`config.mk`:
```
export PLATFORM = asap7
export DESIGN_NAME = scoreboard_display_sequencer
export DESIGN_NICKNAME = d
export VERILOG_FILES = /design/src/rtl/scoreboard_display_sequencer.sv
export SDC_FILE = /design/constraint.sdc
export NUM_CORES = 1
export LEC_CHECK = 0
export ABC_AREA = 0
export BUFFER_PORTS_ARGS = -buffer_cell BUFx2_ASAP7_75t_R
export CAP_MARGIN = 20
export CORE_ASPECT_RATIO = 2
export CORE_MARGIN = 1.2
export CORE_UTILIZATION = 50
export CORNER = TC
export CTS_BUF_LIST = BUFx4_ASAP7_75t_R BUFx8_ASAP7_75t_R
export CTS_CLUSTER_DIAMETER = 50
export DETAILED_ROUTE_END_ITERATION = 6
export GPL_ROUTABILITY_DRIVEN = 1
export GPL_TIMING_DRIVEN = 0
export PLACE_DENSITY_LB_ADDON = 0.1
export SYNTH_ARGS = -nofsm -noshare
export SYNTH_HDL_FRONTEND = slang
export SYNTH_SLANG_ARGS = --single-unit
```
`constraint.sdc`:
```
# times in ps, capacitances in fF
create_clock -name clk_i -period 750 [get_ports clk_i]
set_clock_uncertainty 20 [all_clocks]
set_input_delay 150 -clock clk_i [delete_from_list [all_inputs] [get_ports clk_i]]
set_output_delay 150 -clock clk_i [all_outputs]
set_load 2 [all_outputs]
```
`src/rtl/scoreboard_display_sequencer.sv`:
```
// scoreboard_display_sequencer
//
// Drives the shared 7-segment digit bus for an N-player scoreboard. Each
// player in turn gets BLINK_COUNT on/off blinks of their player number on
// digit 0, followed by their score from the most significant non-zero digit
// down to the ones digit. The score is snapshotted when the player's first
// blink starts and converted to BCD by a sequential double-dabble. Scores too
// large for the display show as all nines.
//
// Ports:
//   clk_i            : clock
//   rst_i            : asynchronous active-high reset
//   enable_i         : run; low forces IDLE with a blank display
//   scores_i         : packed scores, player p at [p*SCORE_W +: SCORE_W]
//   digit_o          : BCD digit or player number, 4'hF = blank
//   segment_select_o : one-hot digit enable, all zero = none
//   player_o         : 0-based index of the player being sequenced
//   state_o          : 0 IDLE, 1 BLINK_ON, 2 BLINK_OFF, 3 DIGIT
//   frame_done_o     : one-cycle pulse when sequencing wraps back to player 0

module scoreboard_display_sequencer #(
  parameter int N_PLAYERS    = 2,
  parameter int SCORE_W      = 8,
  parameter int N_DIGITS     = 3,
  parameter int BLINK_HALF   = 1_048_576,
  parameter int BLINK_COUNT  = 3,
  parameter int DIGIT_CYCLES = 1_048_576
) (
  input  logic                           clk_i,
  input  logic                           rst_i,
  input  logic                           enable_i,
  input  logic [N_PLAYERS*SCORE_W-1:0]   scores_i,
  output logic [3:0]                     digit_o,
  output logic [N_DIGITS-1:0]            segment_select_o,
  output logic [3:0]                     player_o,
  output logic [1:0]                     state_o,
  output logic                           frame_done_o
);

  localparam int PH_MAX = (BLINK_HALF > DIGIT_CYCLES) ? BLINK_HALF : DIGIT_CYCLES;
  localparam int PH_W   = $clog2(PH_MAX + 1);
  localparam int BL_W   = $clog2(BLINK_COUNT + 1);
  localparam int K_W    = (N_DIGITS > 1) ? $clog2(N_DIGITS) : 1;
  localparam int CV_W   = $clog2(SCORE_W + 2);
  localparam int BCD_W  = 4 * N_DIGITS;

  localparam logic [PH_W-1:0]     BH_LAST     = PH_W'(BLINK_HALF - 1);
  localparam logic [PH_W-1:0]     DC_LAST     = PH_W'(DIGIT_CYCLES - 1);
  localparam logic [BL_W-1:0]     BC_LAST     = BL_W'(BLINK_COUNT - 1);
  localparam logic [3:0]          LAST_PLAYER = 4'(N_PLAYERS - 1);
  localparam logic [CV_W-1:0]     SHIFT_LAST  = CV_W'(SCORE_W);
  localparam logic [N_DIGITS-1:0] SEL_ONES    = N_DIGITS'(1);
  localparam logic [BCD_W-1:0]    ALL_NINES   = {N_DIGITS{4'd9}};

  // The BCD conversion must finish before the digit phase begins.
  if (2 * BLINK_HALF * BLINK_COUNT < SCORE_W + 2) begin : g_blink_too_short
    $error("blink phases too short to cover the BCD conversion");
  end

  typedef enum logic [1:0] {
    IDLE      = 2'd0,
    BLINK_ON  = 2'd1,
    BLINK_OFF = 2'd2,
    DIGIT     = 2'd3
  } state_t;

  state_t            state_q, state_d;
  logic [PH_W-1:0]   phase_q, phase_d;
  logic [BL_W-1:0]   blink_q, blink_d;
  logic [K_W-1:0]    k_q, k_d;
  logic [3:0]        player_d;
  logic [3:0]        digit_d;
  logic [N_DIGITS-1:0] sel_d;
  logic              frame_d;
  logic              load_snap;
  logic              clear_all;

  logic [3:0]        next_player;
  logic              last_player;
  logic [K_W-1:0]    top_k;
  logic [SCORE_W-1:0] snap_slice;

  // Conversion datapath. snap_q rotates through itself during conversion so
  // that after SCORE_W shifts it again holds the snapshot.
  logic [SCORE_W-1:0]          snap_q;
  logic [BCD_W-1:0]            bcd_work;
  logic [BCD_W-1:0]            bcd_adj;
  logic                        overflow_q;
  logic [CV_W-1:0]             conv_cnt;
  logic                        conv_busy;
  logic [N_DIGITS-1:0][3:0]    bcd_digits;

  assign state_o     = state_q;
  assign last_player = (player_o == LAST_PLAYER);
  assign next_player = last_player ? 4'd0 : player_o + 4'd1;

  // Highest non-zero BCD digit; digit 0 is always shown so zero displays "0".
  always_comb begin
    top_k = '0;
    for (int i = 1; i < N_DIGITS; i++) begin
      if (bcd_digits[i] != 4'd0) top_k = K_W'(i);
    end
  end

  // Score slice of the player about to start its first blink.
  always_comb begin
    snap_slice = '0;
    for (int p = 0; p < N_PLAYERS; p++) begin
      if (player_d == 4'(p)) snap_slice = scores_i[p*SCORE_W +: SCORE_W];
    end
  end

  // Double-dabble add-3 step. Only N_DIGITS digits are kept: the bit that
  // falls off the top on a shift means the value no longer fits, which is
  // exactly the saturation condition.
  always_comb begin
    bcd_adj = bcd_work;
    for (int i = 0; i < N_DIGITS; i++) begin
      if (bcd_work[4*i +: 4] >= 4'd5) bcd_adj[4*i +: 4] = bcd_work[4*i +: 4] + 4'd3;
    end
  end

  // Next-state and next-output logic; outputs are registered from these.
  always_comb begin
    state_d   = state_q;
    phase_d   = phase_q;
    blink_d   = blink_q;
    k_d       = k_q;
    player_d  = player_o;
    digit_d   = digit_o;
    sel_d     = segment_select_o;
    frame_d   = 1'b0;
    load_snap = 1'b0;
    clear_all = 1'b0;
    if (!enable_i) begin
      state_d   = IDLE;
      phase_d   = '0;
      blink_d   = '0;
      k_d       = '0;
      player_d  = '0;
      digit_d   = 4'hF;
      sel_d     = '0;
      clear_all = 1'b1;
    end else begin
      case (state_q)
        IDLE: begin
          state_d   = BLINK_ON;
          phase_d   = '0;
          blink_d   = '0;
          k_d       = '0;
          player_d  = '0;
          digit_d   = 4'd1;
          sel_d     = SEL_ONES;
          load_snap = 1'b1;
        end
        BLINK_ON: begin
          if (phase_q == BH_LAST) begin
            state_d = BLINK_OFF;
            phase_d = '0;
            digit_d = 4'hF;
          end else begin
            phase_d = phase_q + PH_W'(1);
          end
        end
        BLINK_OFF: begin
          if (phase_q == BH_LAST) begin
            phase_d = '0;
            if (blink_q == BC_LAST) begin
              state_d = DIGIT;
              blink_d = '0;
              k_d     = top_k;
              digit_d = bcd_digits[top_k];
              sel_d   = SEL_ONES << top_k;
            end else begin
              state_d = BLINK_ON;
              blink_d = blink_q + BL_W'(1);
              digit_d = player_o + 4'd1;
            end
          end else begin
            phase_d = phase_q + PH_W'(1);
          end
        end
        DIGIT: begin
          if (phase_q == DC_LAST) begin
            phase_d = '0;
            if (k_q == '0) begin
              state_d   = BLINK_ON;
              player_d  = next_player;
              frame_d   = last_player;
              digit_d   = next_player + 4'd1;
              sel_d     = SEL_ONES;
              load_snap = 1'b1;
            end else begin
              k_d     = k_q - K_W'(1);
              digit_d = bcd_digits[k_d];
              sel_d   = SEL_ONES << k_d;
            end
          end else begin
            phase_d = phase_q + PH_W'(1);
          end
        end
        default: state_d = IDLE;
      endcase
    end
  end

  // Sequencer state and registered outputs.
  always_ff @(posedge clk_i or posedge rst_i) begin
    if (rst_i) begin
      state_q          <= IDLE;
      phase_q          <= '0;
      blink_q          <= '0;
      k_q              <= '0;
      player_o         <= '0;
      digit_o          <= 4'hF;
      segment_select_o <= '0;
      frame_done_o     <= 1'b0;
    end else begin
      state_q          <= state_d;
      phase_q          <= phase_d;
      blink_q          <= blink_d;
      k_q              <= k_d;
      player_o         <= player_d;
      digit_o          <= digit_d;
      segment_select_o <= sel_d;
      frame_done_o     <= frame_d;
    end
  end

  // Snapshot and sequential BCD conversion: SCORE_W shift cycles, then one
  // cycle that publishes the digits (or all nines on overflow).
  always_ff @(posedge clk_i or posedge rst_i) begin
    if (rst_i) begin
      snap_q     <= '0;
      bcd_work   <= '0;
      overflow_q <= 1'b0;
      conv_cnt   <= '0;
      conv_busy  <= 1'b0;
      bcd_digits <= '0;
    end else if (clear_all) begin
      snap_q     <= '0;
      bcd_work   <= '0;
      overflow_q <= 1'b0;
      conv_cnt   <= '0;
      conv_busy  <= 1'b0;
      bcd_digits <= '0;
    end else if (load_snap) begin
      snap_q     <= snap_slice;
      bcd_work   <= '0;
      overflow_q <= 1'b0;
      conv_cnt   <= '0;
      conv_busy  <= 1'b1;
    end else if (conv_busy) begin
      if (conv_cnt == SHIFT_LAST) begin
        conv_busy  <= 1'b0;
        bcd_digits <= overflow_q ? ALL_NINES : bcd_work;
      end else begin
        bcd_work   <= {bcd_adj[BCD_W-2:0], snap_q[SCORE_W-1]};
        overflow_q <= overflow_q | bcd_adj[BCD_W-1];
        snap_q     <= (snap_q << 1) | (snap_q >> (SCORE_W - 1));
        conv_cnt   <= conv_cnt + CV_W'(1);
      end
    end
  end

endmodule

```
`asap7_excerpts/config.mk`:
```
# Some lines of asap7/config.mk
# The design's config.mk overrides what is set with ?=.
export DONT_USE_CELLS          = *x1p*_ASAP7* *xp*_ASAP7*
export DONT_USE_CELLS          += SDF* ICG*
export IO_PLACER_H             ?= M4
export IO_PLACER_V             ?= M5
export MIN_ROUTING_LAYER       ?= M2
export MIN_CLK_ROUTING_LAYER   ?= M4
export MAX_ROUTING_LAYER       ?= M7
```
`asap7_excerpts/tech.lef`:
```
# Some lines of asap7/lef/asap7_tech_1x_201209.lef
LAYER M2
  TYPE ROUTING ;
  DIRECTION HORIZONTAL ;
  WIDTH 0.018 ;
  PITCH 0.045 0.036 ;
END M2
LAYER M3
  TYPE ROUTING ;
  DIRECTION VERTICAL ;
  PITCH 0.036 ;
  WIDTH 0.018 ;
END M3
LAYER M4
  TYPE ROUTING ;
  DIRECTION HORIZONTAL ;
  PITCH 0.048 ;
  WIDTH 0.024 ;
END M4
LAYER M5
  TYPE ROUTING ;
  DIRECTION VERTICAL ;
  PITCH 0.048 ;
  WIDTH 0.024 ;
END M5
LAYER M6
  TYPE ROUTING ;
  DIRECTION HORIZONTAL ;
  PITCH 0.064 ;
  WIDTH 0.032 ;
END M6
LAYER M7
  TYPE ROUTING ;
  DIRECTION VERTICAL ;
  PITCH 0.064 ;
  WIDTH 0.032 ;
  TYPE ROUTING ;
  DIRECTION VERTICAL ;
END M7
# Some lines of asap7/lef/asap7sc7p5t_28_R_1x_220121a.lef
SITE asap7sc7p5t
  CLASS CORE ;
  SIZE 0.054 BY 0.270 ;
END asap7sc7p5t
```
`asap7_excerpts/setRC.tcl`:
```
# Some lines of asap7/setRC.tcl
# kohm/um and fF/um, for estimates until the routed wires are extracted.
set_layer_rc -layer M2 -resistance 4.62311E-02 -capacitance 1.84542E-01
set_layer_rc -layer M3 -resistance 3.63251E-02 -capacitance 1.53955E-01
set_layer_rc -layer M4 -resistance 2.03083E-02 -capacitance 1.89434E-01
set_layer_rc -layer M5 -resistance 1.93005E-02 -capacitance 1.71593E-01
set_layer_rc -layer M6 -resistance 1.18619E-02 -capacitance 1.76146E-01
set_layer_rc -layer M7 -resistance 1.25311E-02 -capacitance 1.47030E-01
set_wire_rc -signal -resistance 3.23151E-02 -capacitance 1.73323E-01
set_wire_rc -clock -resistance 5.13971E-02 -capacitance 1.44549E-01
```
`asap7_excerpts/cells.lib`:
```
/* Parts of the Liberty data used for synthesis and timing (excerpt, values as in the source).
   Cells: for some kinds of gate, the type with the most instances after synthesis of the first run.
   Some cells of the worst setup path after layout of the first run are included. Some of that
   path's arcs have their delay table, in full. All files have the units and conditions of the
   first. Other cells, attributes and tables are omitted. */
/* asap7/lib/NLDM/asap7sc7p5t_AO_RVT_TT_nldm_211120.lib.gz */
library (asap7sc7p5t_AO_RVT_TT_nldm_211120) {
  delay_model : table_lookup;
  capacitive_load_unit (1,ff);
  leakage_power_unit : "1pW";
  time_unit : "1ps";
  voltage_unit : "1V";
  nom_temperature : 25;
  nom_voltage : 0.7;
  operating_conditions (PVT_0P7V_25C) {
    process : 1;
    temperature : 25;
    voltage : 0.7;
  }
  cell (AO21x1_ASAP7_75t_R) {
    area : 0.08748;
    leakage_power () {
      value : 121.333;
    }
    pin (Y) {
      direction : output;
      function : "(A1 * A2) + (B)";
    }
    pin (A1) {
      direction : input;
      capacitance : 0.556025;
      rise_capacitance : 0.556025;
      fall_capacitance : 0.547479;
    }
    pin (A2) {
      direction : input;
      capacitance : 0.57002;
      rise_capacitance : 0.57002;
      fall_capacitance : 0.56961;
    }
    pin (B) {
      direction : input;
      capacitance : 0.570737;
      rise_capacitance : 0.56451;
      fall_capacitance : 0.570737;
    }
  }
}
/* asap7/lib/NLDM/asap7sc7p5t_SEQ_RVT_TT_nldm_220123.lib */
library (asap7sc7p5t_SEQ_RVT_TT_nldm_220123) {
  lu_table_template (delay_template_7x7) {
    variable_1 : input_net_transition;
    variable_2 : total_output_net_capacitance;
  }
  cell (DFFASRHQNx1_ASAP7_75t_R) {
    area : 0.37908;
    leakage_power () {
      value : 288.555;
    }
    pin (QN) {
      direction : output;
      function : "IQN";
      timing () {
        related_pin : "CLK";
        timing_sense : non_unate;
        timing_type : rising_edge;
        cell_fall (delay_template_7x7) {
          index_1 ("5, 10, 20, 40, 80, 160, 320");
          index_2 ("0.72, 1.44, 2.88, 5.76, 11.52, 23.04, 46.08");
          values ( \
            "52.3163, 58.133, 67.2161, 80.6453, 102.26, 141.037, 216.121", \
            "54.0278, 59.8579, 68.9454, 82.3745, 103.994, 142.767, 217.848", \
            "57.3852, 63.2169, 72.3062, 85.7377, 107.359, 146.133, 221.215", \
            "63.0432, 68.8819, 77.9739, 91.4094, 113.046, 151.79, 226.828", \
            "71.2421, 77.1001, 86.1947, 99.6339, 121.274, 160.028, 235.072", \
            "82.509, 88.3227, 97.4044, 110.844, 132.466, 171.227, 246.26", \
            "97.6352, 103.419, 112.47, 125.896, 147.549, 186.348, 261.403" \
          );
        }
      }
    }
    pin (CLK) {
      direction : input;
      capacitance : 0.462899;
      rise_capacitance : 0.462899;
      fall_capacitance : 0.461096;
    }
    pin (D) {
      direction : input;
      capacitance : 0.561679;
      rise_capacitance : 0.561679;
      fall_capacitance : 0.558755;
    }
    pin (RESETN) {
      direction : input;
      capacitance : 0.73979;
      rise_capacitance : 0.73979;
      fall_capacitance : 0.737324;
    }
    pin (SETN) {
      direction : input;
      capacitance : 1.07945;
      rise_capacitance : 1.07724;
      fall_capacitance : 1.07945;
    }
    ff (IQN,IQNN) {
      clear : "!SETN";
      clocked_on : "CLK";
      next_state : "!D";
      preset : "!RESETN";
    }
  }
}
/* asap7/lib/NLDM/asap7sc7p5t_SIMPLE_RVT_TT_nldm_211120.lib.gz */
library (asap7sc7p5t_SIMPLE_RVT_TT_nldm_211120) {
  lu_table_template (delay_template_7x7_x1) {
    variable_1 : input_net_transition;
    variable_2 : total_output_net_capacitance;
  }
  cell (AND4x2_ASAP7_75t_R) {
    area : 0.11664;
    pin (Y) {
      direction : output;
      function : "(A * B * C * D)";
      timing () {
        related_pin : "D";
        timing_sense : positive_unate;
        timing_type : combinational;
        cell_rise (delay_template_7x7_x1) {
          index_1 ("5, 10, 20, 40, 80, 160, 320");
          index_2 ("1.44, 2.88, 5.76, 11.52, 23.04, 46.08, 92.16");
          values ( \
            "35.8505, 40.578, 48.2422, 61.3045, 85.008, 130.962, 222.242", \
            "36.7973, 41.5265, 49.1926, 62.25, 85.9679, 131.902, 223.204", \
            "38.3768, 43.1163, 50.7862, 63.8108, 87.5492, 133.474, 224.782", \
            "41.1233, 45.8647, 53.5304, 66.5507, 90.2884, 136.222, 227.52", \
            "45.4448, 50.3057, 58.1236, 71.3448, 95.1587, 141.118, 232.412", \
            "51.8977, 56.9762, 64.9899, 78.3974, 102.398, 148.633, 239.911", \
            "61.5785, 66.982, 75.4104, 89.1755, 113.499, 159.835, 251.369" \
          );
        }
      }
    }
    pin (A) {
      direction : input;
      capacitance : 0.594102;
      rise_capacitance : 0.593134;
      fall_capacitance : 0.594102;
    }
    pin (B) {
      direction : input;
      capacitance : 0.551155;
      rise_capacitance : 0.551155;
      fall_capacitance : 0.540222;
    }
    pin (C) {
      direction : input;
      capacitance : 0.548683;
      rise_capacitance : 0.548683;
      fall_capacitance : 0.536434;
    }
    pin (D) {
      direction : input;
      capacitance : 0.565816;
      rise_capacitance : 0.565816;
      fall_capacitance : 0.553128;
    }
  }
  cell (NAND2x1_ASAP7_75t_R) {
    area : 0.08748;
    leakage_power () {
      value : 91.2355;
    }
    pin (Y) {
      direction : output;
      function : "(!A) + (!B)";
    }
    pin (A) {
      direction : input;
      capacitance : 0.990183;
      rise_capacitance : 0.990183;
      fall_capacitance : 0.953971;
    }
    pin (B) {
      direction : input;
      capacitance : 0.990331;
      rise_capacitance : 0.988843;
      fall_capacitance : 0.990331;
    }
  }
  cell (OR5x1_ASAP7_75t_R) {
    area : 0.11664;
    pin (Y) {
      direction : output;
      function : "(A) + (B) + (C) + (D) + (E)";
      timing () {
        related_pin : "A";
        timing_sense : positive_unate;
        timing_type : combinational;
        cell_fall (delay_template_7x7_x1) {
          index_1 ("5, 10, 20, 40, 80, 160, 320");
          index_2 ("0.72, 1.44, 2.88, 5.76, 11.52, 23.04, 46.08");
          values ( \
            "36.8071, 41.353, 48.6272, 60.4878, 81.0012, 119.188, 194.038", \
            "37.5952, 42.1319, 49.4016, 61.2732, 81.7868, 119.969, 194.811", \
            "39.6662, 44.2094, 51.4692, 63.3391, 83.8925, 122.037, 196.901", \
            "45.0645, 49.4377, 56.6735, 68.7139, 89.2753, 127.391, 202.287", \
            "54.0777, 58.7202, 66.1094, 78.1715, 98.5103, 136.784, 211.576", \
            "67.3983, 72.0429, 79.4528, 91.5553, 112.456, 150.986, 225.877", \
            "86.2569, 91.3005, 98.9752, 111.239, 132.192, 170.899, 246.521" \
          );
        }
      }
    }
    pin (A) {
      direction : input;
      capacitance : 0.516661;
      rise_capacitance : 0.516661;
      fall_capacitance : 0.515297;
    }
    pin (B) {
      direction : input;
      capacitance : 0.469667;
      rise_capacitance : 0.458156;
      fall_capacitance : 0.469667;
    }
    pin (C) {
      direction : input;
      capacitance : 0.468006;
      rise_capacitance : 0.456165;
      fall_capacitance : 0.468006;
    }
    pin (D) {
      direction : input;
      capacitance : 0.468636;
      rise_capacitance : 0.457041;
      fall_capacitance : 0.468636;
    }
    pin (E) {
      direction : input;
      capacitance : 0.505944;
      rise_capacitance : 0.493509;
      fall_capacitance : 0.505944;
    }
  }
}
```
# The excerpt's cells in the synthesized netlist of the first run
# synth_cell_usage
lib_cell	count	area_um2
DFFASRHQNx1	77	29.189
AO21x1	43	3.762
NAND2x1	38	3.324
AND4x2	2	0.233
OR5x1	1	0.117
types not in the excerpt (28)	318	30.749
all cells	479	67.374

# Worst setup path after layout of the first run, arc by arc
# Loads are pin plus wire capacitance. Wire resistance can move a delay away from a plain table lookup.
# layout_path_start
path_kind	flip-flop to flip-flop
launch_clock_arrival_ps	62.8
# layout_path_arcs
lib_cell	arc	edge_in_out	input_wire_delay_ps	input_slew_ps	fanout	load_fF	arc_delay_ps	out_arrival_ps
DFFASRHQNx1	CLK->QN	rise->fall	0.0	22.9	5	4.26	79.3	142.1
OR5x1	A->Y	fall->fall	0.5	49.3	6	4.95	67.0	209.6
OR4x1	D->Y	fall->fall	1.1	48.5	1	1.30	47.2	258.0
BUFx6f	A->Y	fall->fall	0.1	18.7	8	7.85	23.2	281.3
OR4x1	C->Y	fall->fall	2.4	16.9	1	1.32	41.8	325.4
BUFx6f	A->Y	fall->fall	0.1	18.4	10	9.61	24.8	350.4
AOI21x1	A2->Y	fall->rise	1.2	17.3	2	1.62	17.1	368.7
OA211x2	A2->Y	rise->rise	0.1	29.5	2	1.58	33.0	401.8
AND4x2	D->Y	rise->rise	0.2	15.1	8	4.74	47.0	448.9
AO221x1	A2->Y	rise->rise	0.5	32.8	1	0.96	33.6	483.1
OA211x2	C->Y	rise->rise	0.1	15.6	1	0.79	27.4	510.7
# layout_path_end
arrival_ps	510.7
required_time_ps	778.2
path_slack_ps	267.5

==> impl_results.md, run 1 <==
* Critical Path Source Type: flip-flop
* Via count at approximately 4800
* Antenna cells at 0
* Max clock buf depth at 2
* Layout area overhead at 16.94%
* CP arrival at 511 ps
* NumNets Final at just over 600
* Worst skew pair latency at 65 ps
* First-pass GRT wire length at 2.268 mm
* Leakage dissipation at 0.05843 uW
* Max H-tree Level at 3
* Final min period at 482.5 ps
* Io pins at 33
* FILL cells at 773
* Combinational fraction of design power at approximately 14%
* Clock Power Share at a little over two fifths
* Cell Area, Synth at 67.37 um^2
* CP Capture Type: flip-flop
* CTS tree: built
* Yosys warning count at 1
* Max FO, Critical Path at 10
* Post-synth cell types at 33
* Vias in the first global route at 4660
* Post-route cell area at 78.79 um^2
* Wirelength per Cell at 1.943 um
* Reg power frac at 41.7%
* Sw Share at 35.05%
* Die area at 199.6 um^2
* Mapped Avg Cell Area at ~0.14 um^2
* Via/cell ratio at around 6.6
* Die height at around 19 um
* Final setup viols at 0
* Final Cycle Share at 64.33%
* Syn Inst Count at ~480
* Crit path required time at 778 ps
* Final wirelength at 1.407 mm
* GRT Overall Usage at 8.809%
* Fin. Hold Viols at 0
* DP HPWL at between 1 and 1.5 mm
* Share of cells above drive strength 1 at 30.13%
* Pre-antenna DRT Iters at 3
* Int Power at 115.6 uW
* DR iter-0 viols at 79
* Seq/Total Area, Yosys at 43.32%
* Worst Hold Class: reg2reg
* Outcome: finished, final reports clean
* Hold Buf Count CTS at 0
* Post-CTS Setup Repair Bufs at 0
* Clock sink count at a little under 80
* Rel. slew slack at 65.58%
* Root buf cell: BUFx4
* Final Max Tran Viols at 0
* Setup TNS at 0 ps
* Fmax at around 2100 MHz
* DRT antenna net count at 0
* Initial core utilization at 51.00%
* Worst ir drop on vdd at 953.7 uV
* RSZ-0062 raised after global routing: no
* Max-cap violations at 0
* Core area at 132.1 um^2
* Post-DP Area at 77.11 um^2
* Num CTS Buffers at 9
* Global route overflow at 0
* NetSw at between 60 and 70 uW
* RePlAce Congestion at ~0.55
* Clk slew on worst S/H paths at 23 ps
* P per Cell Area at 2260 nW/um^2
* Resize count post-CTS at 0
* Standard-cell rows at 60
* Kind of critical path: reg2reg
* # port buffers at 31
* Flops & latches, synth at 77
* Drt drc at 0
* Commonest non-fill, non-tap cells in the layout: DFFASRHQNx1, TIEHIx1, BUFx2, AO21x1, NAND2x1
* Worst slew pin tran at 110.1 ps
* Largest net degree at the start of global routing at 31
* Die W at approximately 11 um
## layer usage
layer | GRT usage, % | vias to the layer above | part of all wire, % | routed length [um]
M2 | 15.31 | 2731 | 30 | 426
M4 | 1.853 | 39 | 4.4 | 62
M3 | 22.16 | 195 | 62 | 876
M1 | - | 1831 | - | -
M7 | 0 | - | 0 | 0
M6 | 0 | 0 | 0 | 0
M5 | 2.491 | 0 | 2.9 | 41
## flip-flops by register name, indices dropped and copies added, names as in the netlist
name	flops
bcd_digits	12
bcd_work	12
blink_q	2
conv_busy	1
conv_cnt	4
digit_o	4
frame_done_o	1
k_q	2
overflow_q	1
phase_q	21
player_o	4
segment_select_o	3
snap_q	8
state_o	2
## area by class of cell
cell class	instances	area, um^2	share of cell area (%)
inverters	38	1.677	2.128
flip-flops and latches	77	29.19	37.05
clock buffers	11	1.268	1.610
tie cells	77	3.368	4.275
repair buffers	33	2.901	3.682
well taps	120	3.499	4.441
clock inverters	5	0.4082	0.5181
multi-input cells	331	34.00	43.15
plain buffers	32	2.479	3.146
## power by group through the flow
stage                     sequential, uW  clock, uW  combinational (uW)
final                               74.3       77.9                25.9
after global routing                74.4       82.8                27.3
after CTS                           74.3       78.8                25.8
after detailed placement            76.7          0                25.7
after global placement              76.7          0                24.3
after floorplan                     76.4          0                19.8
## final timing paths
| check | start | to | slack [ps] | cells past startpoint |
|---|---|---|---|---|
| worst min register to register | digit_o[0] | digit_o[0] | 38 | 1 |
| worst max register to register | phase_q[0] | snap_q[0] | 268 | 10 |
| max in group asynchronous | rst_i | digit_o[1] | 525 | 3 |
| min in group asynchronous | rst_i | bcd_digits[10] | 85 | 2 |
| worst min-delay path | digit_o[0] | digit_o[0] | 38 | 1 |
| worst max-delay path | phase_q[0] | snap_q[0] | 268 | 10 |
## critical path, cell delays in order (launching register included)
cell	delay (ps)
DFFASRHQNx1	79
OR5x1	67
OR4x1	47
BUFx6f	23
OR4x1	42
BUFx6f	25
AOI21x1	17
OA211x2	33
AND4x2	47
AO221x1	34
OA211x2	27
## per-stage QoR
step | cells | power [uW] | hold WS (ps) | util [%] | setup WS, ps
floorplan | 555 | 96.27 | 35.23 | - | 280.5
global placement | 706 | 101.0 | 37.61 | 57.88 | 188.1
detailed placement | 708 | 102.4 | 39.06 | 58.38 | 270.4
CTS | 724 | 178.9 | 38.28 | 59.65 | 268.9
global route | 724 | 184.6 | 39.90 | 59.65 | 254.3
finish | 724 | 178.1 | 37.76 | 59.65 | 267.5
## synthesized netlist by cell type (all sizes together)
| master | number | share of area (%) |
|---|---|---|
| AOI21 | 7 | 1.2 |
| AND2 | 24 | 3.1 |
| OR2 | 12 | 1.6 |
| OR4 | 13 | 2.0 |
| XOR2 | 7 | 1.7 |
| AND4 | 9 | 1.4 |
| XNOR2 | 5 | 1.2 |
| OR5 | 1 | 0.17 |
| AO32 | 3 | 0.52 |
| NAND3 | 3 | 0.71 |
| NAND2 | 38 | 4.9 |
| OAI21 | 13 | 2.3 |
| AOI22 | 1 | 0.22 |
| OA31 | 1 | 0.32 |
| BUF | 32 | 3.7 |
| OA211 | 13 | 2.3 |
| AND3 | 25 | 3.2 |
| MAJ | 1 | 0.19 |
| OR3 | 27 | 3.5 |
| NOR3 | 3 | 0.71 |
| OAI22 | 15 | 3.2 |
| AO221 | 2 | 0.43 |
| AO22 | 9 | 1.8 |
| AO211 | 1 | 0.35 |
| AO21 | 43 | 5.6 |
| INV | 38 | 2.5 |
| DFFASRHQN | 77 | 43 |
| OA21 | 33 | 5.0 |
| NOR2 | 21 | 2.7 |
| TIEHI | 1 | 0.065 |
| OA22 | 1 | 0.22 |
## cells by family after synthesis
group,Yosys count,share of synthesized area [%]
AO/OA/AOI/OAI,142,23.35
XOR/XNOR,12,2.857
adder cells (fa/ha/maj),1,0.1948
buffers and inverters,70,6.146
flip-flops,77,43.32
other,1,0.06492
AND/OR/NAND/NOR,176,24.06
Note: power is estimated with default switching activity, not from simulation.
==> run 2, diff against run 1 <==
ABC_AREA = 1   (was 0)
clock period = 500 ps   (was 750 ps; I/O delays follow)
==> run 2 against run 1 <==
Effect of this change: register-to-register slack worse by 190 ps; synthesized cell count is 13% higher; clock power is 39% higher; routed wire length is 1.2% higher; utilization hardly changed; first-iteration DRC count is 62% higher; cell count is 9.1% higher; critical endpoint is now bcd_work[8]; largest cell class unchanged.
==> impl_results.md, run 2 <==
* Outcome: finished, final reports clean
* Sw Share at 46.50% (+11 points)
* Final setup viols at 0 (unchanged)
* Final Max Tran Viols at 0 (unchanged)
* CTS tree: built
* CP arrival at 452 ps (-59 ps)
* Clock sink count at 77 (unchanged)
* Core area at 137.9 um^2 (+4.4%)
* Yosys warning count at 1 (unchanged)
* Count leader, synth: INVx1
* Hold Buf Count CTS at 0 (unchanged)
* NumNets Final at 682 (+10%)
* Flops & latches, synth at 77 (unchanged)
* Via count at 4910 (+2.4%)
* Fmax at 2359 MHz (+14%)
* Max H-tree Level at 3 (unchanged)
* Commonest non-fill, non-tap cells in the layout: INVx1, DFFASRHQNx1, TIEHIx1, NAND2x1, AO21x1
* Reg power frac at 31.7% (-10 points)
* CP Capture Type: flip-flop
* R2R depth at 11 (+1)
* Non-Filler Instances at 790 (+9.1%)
* Global route overflow at 0 (unchanged)
* DP HPWL at 1.191 mm (+7.5%)
* Fin worst setup slack at 76.14 ps (-191.4 ps)
* Post-CTS Setup Repair Bufs at 0 (unchanged)
* Worst skew pair latency at 64 ps (about the same)
* FILL cells at 820 (+6.1%)
* Initial core utilization at 51.35% (+0.34 points)
* Worst ir drop on vdd at 1959 uV (+110%)
* Pre-antenna DRT Iters at 4 (+1)
* Drt drc at 0 (unchanged)
* Number of flip-flops under the largest register name at 21 (unchanged)
* Mapped Avg Cell Area at 0.1306 um^2 (-7.1%)
* Kind of critical path: reg2reg
* Via/cell ratio at 6.215 (-6.2%)
* Clk slew on worst S/H paths at 25 ps (+2 ps)
* Int Power at 278.1 uW (+140%)
* Share of cells above drive strength 1 at 18.71% (-11 points)
* Largest net degree at the start of global routing at 33 (+6.5%)
* Seq/Total Area, Yosys at 41.24% (-2.1 points)
* Antenna cells at 0 (unchanged)
* Num CTS Buffers at 9 (unchanged)
* Setup TNS at 0 ps (unchanged)
* Rel. slew slack at 62.53% (-3.1 points)
* # port buffers at 32 (+3.2%)
* DR iter-0 viols at 128 (+62%)
* Share of the synthesized area in the top cell type at 41.24% (-2.1 points)
* Combinational fraction of design power at 47.5% (+33 points)
* Max clock buf depth at 2 (unchanged)
* Critical Path Source Type: flip-flop
* Post-placement setup slack at 79.83 ps (-190.6 ps)
* RSZ-0062 raised after global routing: no
* Vias in the first global route at 5005 (+7.4%)
* Layout area overhead at 16.11%
* Largest registers: phase_q: 21 flops, bcd_digits: 12 flops, bcd_work: 12 flops
* Clock Power Share at 20.8% (-23 points)
* Placed cells at 774 (+9.3%)
* Final Cycle Share at 84.77% (+20 points)
* NetSw at 241.8 uW (+290%)
* Largest Register: phase_q
* Standard-cell rows at 61 (+1.7%)
* Synth area leaders: DFFASRHQNx1, NAND2x1, AO21x1
* Die area at 207.9 um^2 (+4.2%)
* Post-synth top cells: INVx1, DFFASRHQNx1, NAND2x1, AO21x1, AND3x1
* Commonest non-fill, non-tap cell in the layout: INVx1
* Worst slew pin tran at 119.9 ps (+9.760 ps)
* Total power at 520.0 uW (+190%)
* Die height at 19.23 um (+2.2%)
* Max-cap violations at 0 (unchanged)
* Resize count post-CTS at 0 (unchanged)
* R2r setup slk at 76 ps (-191 ps)
* Post-synth cell types at 37 (+12%)
* Worst r2r src: phase_q[0]
* GRT Overall Usage at 8.783% (-0.025 points)
* Post-synth ARST share at 100.0% (unchanged)
* Syn Inst Count at 542 (+13%)
* Final min period at 423.9 ps (-58.63 ps)
* Worst Hold Class: reg2reg
* Top FF cell, synth: DFFASRHQNx1
* Root buf cell: BUFx4
* First-pass GRT wire length at 2.289 mm (+0.93%)
* RePlAce Congestion at 0.5801 (+5.1%)
* Hold Slack at 37.03 ps (-0.7311 ps)
* Worst Setup EP: bcd_work[8]
* Launch point of the worst path: phase_q[0]
* Fin. Hold Viols at 0 (unchanged)
* DRT antenna net count at 0 (unchanged)
* Max FO, Critical Path at 9 (-1)
* Crit path required time at 528 ps (-250 ps)
* Wirelength per Cell at 1.803 um (-7.2%)
* Largest area contributor in the netlist: DFFASRHQNx1
* Cell Area, Synth at 70.79 um^2 (+5.1%)
* P per Cell Area at 6328 nW/um^2 (+180%)
* Reg2reg end: bcd_work[8]
* Leakage dissipation at 0.05830 uW (-0.22%)
* Die W at 10.81 um (+1.9%)
* Io pins at 33 (unchanged)
* Final wirelength at 1.424 mm (+1.2%)
run 2: logic make-up after synthesis:
kind of cell | count (synthesis) | synth area share [%]
AO/OA/AOI/OAI | 134 | 20.62
XOR/XNOR | 7 | 1.586
other | 1 | 0.06179
buffers and inverters | 115 | 8.548
flip-flops | 77 | 41.24
AND/OR/NAND/NOR | 208 | 27.95
run 2: worst min-delay path by stage:
stage                                    from                   to  slack [ps]  cells past startpoint
after detailed placement  segment_select_o[2]  segment_select_o[2]          38                      1
after global routing                    rst_i          player_o[1]          38                      2
after floorplan                   conv_cnt[3]          conv_cnt[3]          35                      1
after global placement            conv_cnt[3]          conv_cnt[3]          36                      1
final                     segment_select_o[2]  segment_select_o[2]          37                      1
after CTS                               rst_i          player_o[1]          36                      2
run 2: worst max-delay path, cell delays in order, from the launching register on:
cell,delay (ps)
DFFASRHQNx1,79
NOR2x2,27
NAND2x2,25
NOR2x2,26
NAND2x2,31
NOR2x2,24
NAND2x1,19
AO21x2,34
NAND2x2,25
INVx1,40
AND3x1,34
AO21x1,17
run 2: stage by stage:
stage,instance area (um^2),utilization [%]
2_1_floorplan,74.11,-
3_3_place_gp,80.00,58.03
3_5_place_dp,80.66,58.51
4_1_cts,82.19,59.62
5_1_grt,82.19,59.62
6_report,82.19,59.62
run 2: power groups by stage:
stage	Sequential, uW	Clock, uW	Combinational [uW]
global placement	169	0	243
CTS	165	110	247
detailed placement	169	0	247
global route	166	114	259
finish	165	108	247
floorplan	167	0	204
run 2: cell type report:
type	instances	area, um^2	share of cell area (%)
Sequential cell	77	29.19	35.52
Multi-Input combinational cell	349	35.50	43.20
Clock buffer	9	0.9185	1.118
Timing Repair Buffer	34	2.974	3.619
Inverter	98	4.461	5.428
Tie cell	77	3.368	4.098
Clock inverter	7	0.6124	0.7451
Tap cell	122	3.558	4.329
Buffer	17	1.604	1.951
run 2: routing by layer:
| metal | wire length (um) | vias to the layer above | global-route usage, % |
|---|---|---|---|
| M1 | - | 1955 | - |
| M2 | 407 | 2743 | 14.01 |
| M3 | 904 | 159 | 22.76 |
| M4 | 49 | 53 | 1.277 |
| M5 | 63 | 0 | 3.523 |
| M6 | 0 | 0 | 0 |
| M7 | 0 | - | 0 |
==> run 3, diff against run 2 <==
clock period = 400 ps   (was 500 ps; I/O delays follow)
==> run 3 against run 2 <==
Effect of this change: final area rose by 2.1%; count of clock-buffer cells in the layout did not move; worst setup slack got worse by 61 ps; flip-flop and latch count did not move; routed wire length rose by 0.91%; via count rose by 1.8%; die area did not move; cell count rose by 2.2%; sequential share of layout area fell by 0.75 points; non-clock buffer count rose by 17.
==> impl_results.md, run 3 (same netlist as run 2, synthesis figures left out) <==
* Outcome: finished, final reports clean
* Commonest non-fill, non-tap cells in the layout: INVx1, DFFASRHQNx1, TIEHIx1, NAND2x1, AO21x1
* Vias in the first global route at 5058 (+1.1%)
* Final Max Tran Viols at 0 (unchanged)
* CP Cell Sequence: NOR2x1 > NAND2x1 > NOR2x2 > NAND2x2 > NOR2x2 > NAND2x1 > AO21x2 > NAND2x2 > NOR2x2 > BUFx6f > AOI22x1 > NAND2x1
* Final setup viols at 0 (unchanged)
* Final wirelength at 1.437 mm (+0.91%)
* Final min period at 384.7 ps (-39.17 ps)
* RSZ-0062 raised after global routing: yes
* Post-DP Area at 80.66 um^2 (unchanged)
* Layout area overhead at 18.60%
* Standard-cell rows at 61 (unchanged)
* Wirelength per Cell at 1.781 um (-1.2%)
* CP arrival at 411 ps (-41 ps)
* Root buf cell: BUFx4
* Critical path's slowest cell: DFFASRHQNx1
* NumNets Final at 699 (+2.5%)
* Via/cell ratio at 6.193 (-0.35%)
* Fmax at 2599 MHz (+10%)
* DP HPWL at 1.191 mm (unchanged)
* Via count at 4998 (+1.8%)
* Sequential cell area at 29.19 um^2 (unchanged)
* Clock sink count at 77 (unchanged)
* P per Cell Area at 7862 nW/um^2 (+24%)
* Largest Register: phase_q
* M3 wire length at 918 um (+1.5%)
* Max-cap violations at 0 (unchanged)
* Final Cycle Share at 96.17% (+11 points)
* Global route overflow at 0 (unchanged)
* First-pass GRT wire length at 2.307 mm (+0.79%)
* Rel. slew slack at 62.25% (-0.28 points)
* Post-placement setup slack at -20.08 ps (-99.91 ps)
* CP Capture Type: flip-flop
* Fin. Hold Viols at 0 (unchanged)
* Crit path required time at 427 ps (-101 ps)
* Critical Path Source Type: flip-flop
* DR iter-0 viols at 131 (+2.3%)
* FILL cells at 812 (-0.98%)
* Largest registers: phase_q: 21 flops, bcd_digits: 12 flops, bcd_work: 12 flops
* Max clock buf depth at 2 (unchanged)
* CP max stage delay at 67 ps (-12 ps)
* Pre-antenna DRT Iters at 4 (unchanged)
* Largest net degree at the start of global routing at 33 (unchanged)
* GRT Overall Usage at 8.848% (+0.065 points)
* Kind of critical path: reg2reg
* Die height at 19.23 um (unchanged)
* Post-route cell area at 83.95 um^2 (+2.1%)
* Drt drc at 0 (unchanged)
* Initial core utilization at 51.35% (unchanged)
* Max H-tree Level at 3 (unchanged)
* Die area at 207.9 um^2 (unchanged)
* Max FO, Critical Path at 10 (+1)
* Clk slew on worst S/H paths at 25 ps (about the same)
* Worst ir drop on vdd at 2458 uV (+25%)
* Num CTS Buffers at 9 (unchanged)
* Commonest non-fill, non-tap cell in the layout: INVx1
* Worst Hold Class: in2async
* Number of flip-flops under the largest register name at 21 (unchanged)
* Cell family with the largest share of critical-path delay: simple AND/OR/NAND/NOR gates
* Leakage dissipation at 0.06209 uW (+6.5%)
* Post-layout util at 60.90% (+1.3 points)
* DRT antenna net count at 0 (unchanged)
* Worst skew pair latency at 65 ps (about the same)
* Hold Buf Count CTS at 0 (unchanged)
* Core area at 137.9 um^2 (unchanged)
* RePlAce Congestion at 0.5801 (unchanged)
* WP buf/inv at 1 (unchanged)
* # port buffers at 32 (unchanged)
* CTS tree: built
* Io pins at 33 (unchanged)
* M4 routed WL at 52 um (+6.1%)
* Share of cells above drive strength 1 at 21.61% (+2.9 points)
* Worst slew pin tran at 120.8 ps (+0.8975 ps)
* Antenna cells at 0 (unchanged)
* Fin worst setup slack at 15.31 ps (-60.83 ps)
* Multi-input logic area at 35.69 um^2 (+0.53%)
* M2 WL at 403 um (-0.98%)
* Die W at 10.81 um (unchanged)
run 3: worst register-to-register path: stages, from the launching register on:
cell	delay [ps]
DFFASRHQNx1	67
NOR2x1	24
NAND2x1	24
NOR2x2	26
NAND2x2	24
NOR2x2	21
NAND2x1	20
AO21x2	34
NAND2x2	25
NOR2x2	23
BUFx6f	27
AOI22x1	14
NAND2x1	16
run 3: where the power goes:
group          internal [uW]  switching [uW]  leakage, uW  total (uW)
logic                    120             200       0.0490         321
registers                186            19.0       0.0113         205
clock network           49.3            85.6      0.00179         135
total                    355             305       0.0621         660
run 3: final cells by class:
class	instances	area share, %
inverters	98	5.349
repair buffers	51	5.384
tie cells	77	4.012
multi-input cells	349	42.51
well taps	122	4.238
clock inverters	7	0.7294
plain buffers	17	1.910
flip-flops and latches	77	34.77
clock buffers	9	1.094
run 3: layer usage:
layer  global-route usage [%]  vias to the layer above  part of all wire (%)
M7                          0                        -                     0
M3                      23.03                      177                    64
M1                          -                     1989                     -
M2                      14.03                     2780                    28
M4                      1.277                       52                   3.6
M5                      3.523                        0                   4.3
M6                          0                        0                     0
run 3: metrics by stage:
| step | std cells | hold slack [ps] | total power [uW] | setup TNS (ps) |
|---|---|---|---|---|
| global placement | 772 | 36.48 | 515.2 | -604.4 |
| floorplan | 618 | 34.76 | 463.9 | 0 |
| finish | 807 | 17.95 | 660.0 | 0 |
| detailed placement | 774 | 38.15 | 519.4 | -272.0 |
| global route | 807 | 17.56 | 684.5 | -1.782 |
| CTS | 800 | 15.71 | 656.5 | 0 |
run 3: timing repair:
item | in CTS | in global routing
setup endpoints to repair | 30 | 21
setup buffers | 10 | 7
pin swaps | 1 | 7
endpoints found under the hold margin | 0 | 0
resized for setup | 0 | 6
run 3: worst paths after layout:
path	startpoint	endpoint	slack (ps)	cells after the start
worst min register to register	segment_select_o[2]	segment_select_o[2]	37	1
min in group clk_i	scores_i[6]	snap_q[6]	29	4
worst max register to register	phase_q[5]	snap_q[6]	15	12
worst max-delay path	phase_q[5]	snap_q[6]	15	12
max in group asynchronous	rst_i	digit_o[0]	245	3
worst min-delay path	rst_i	player_o[1]	18	2
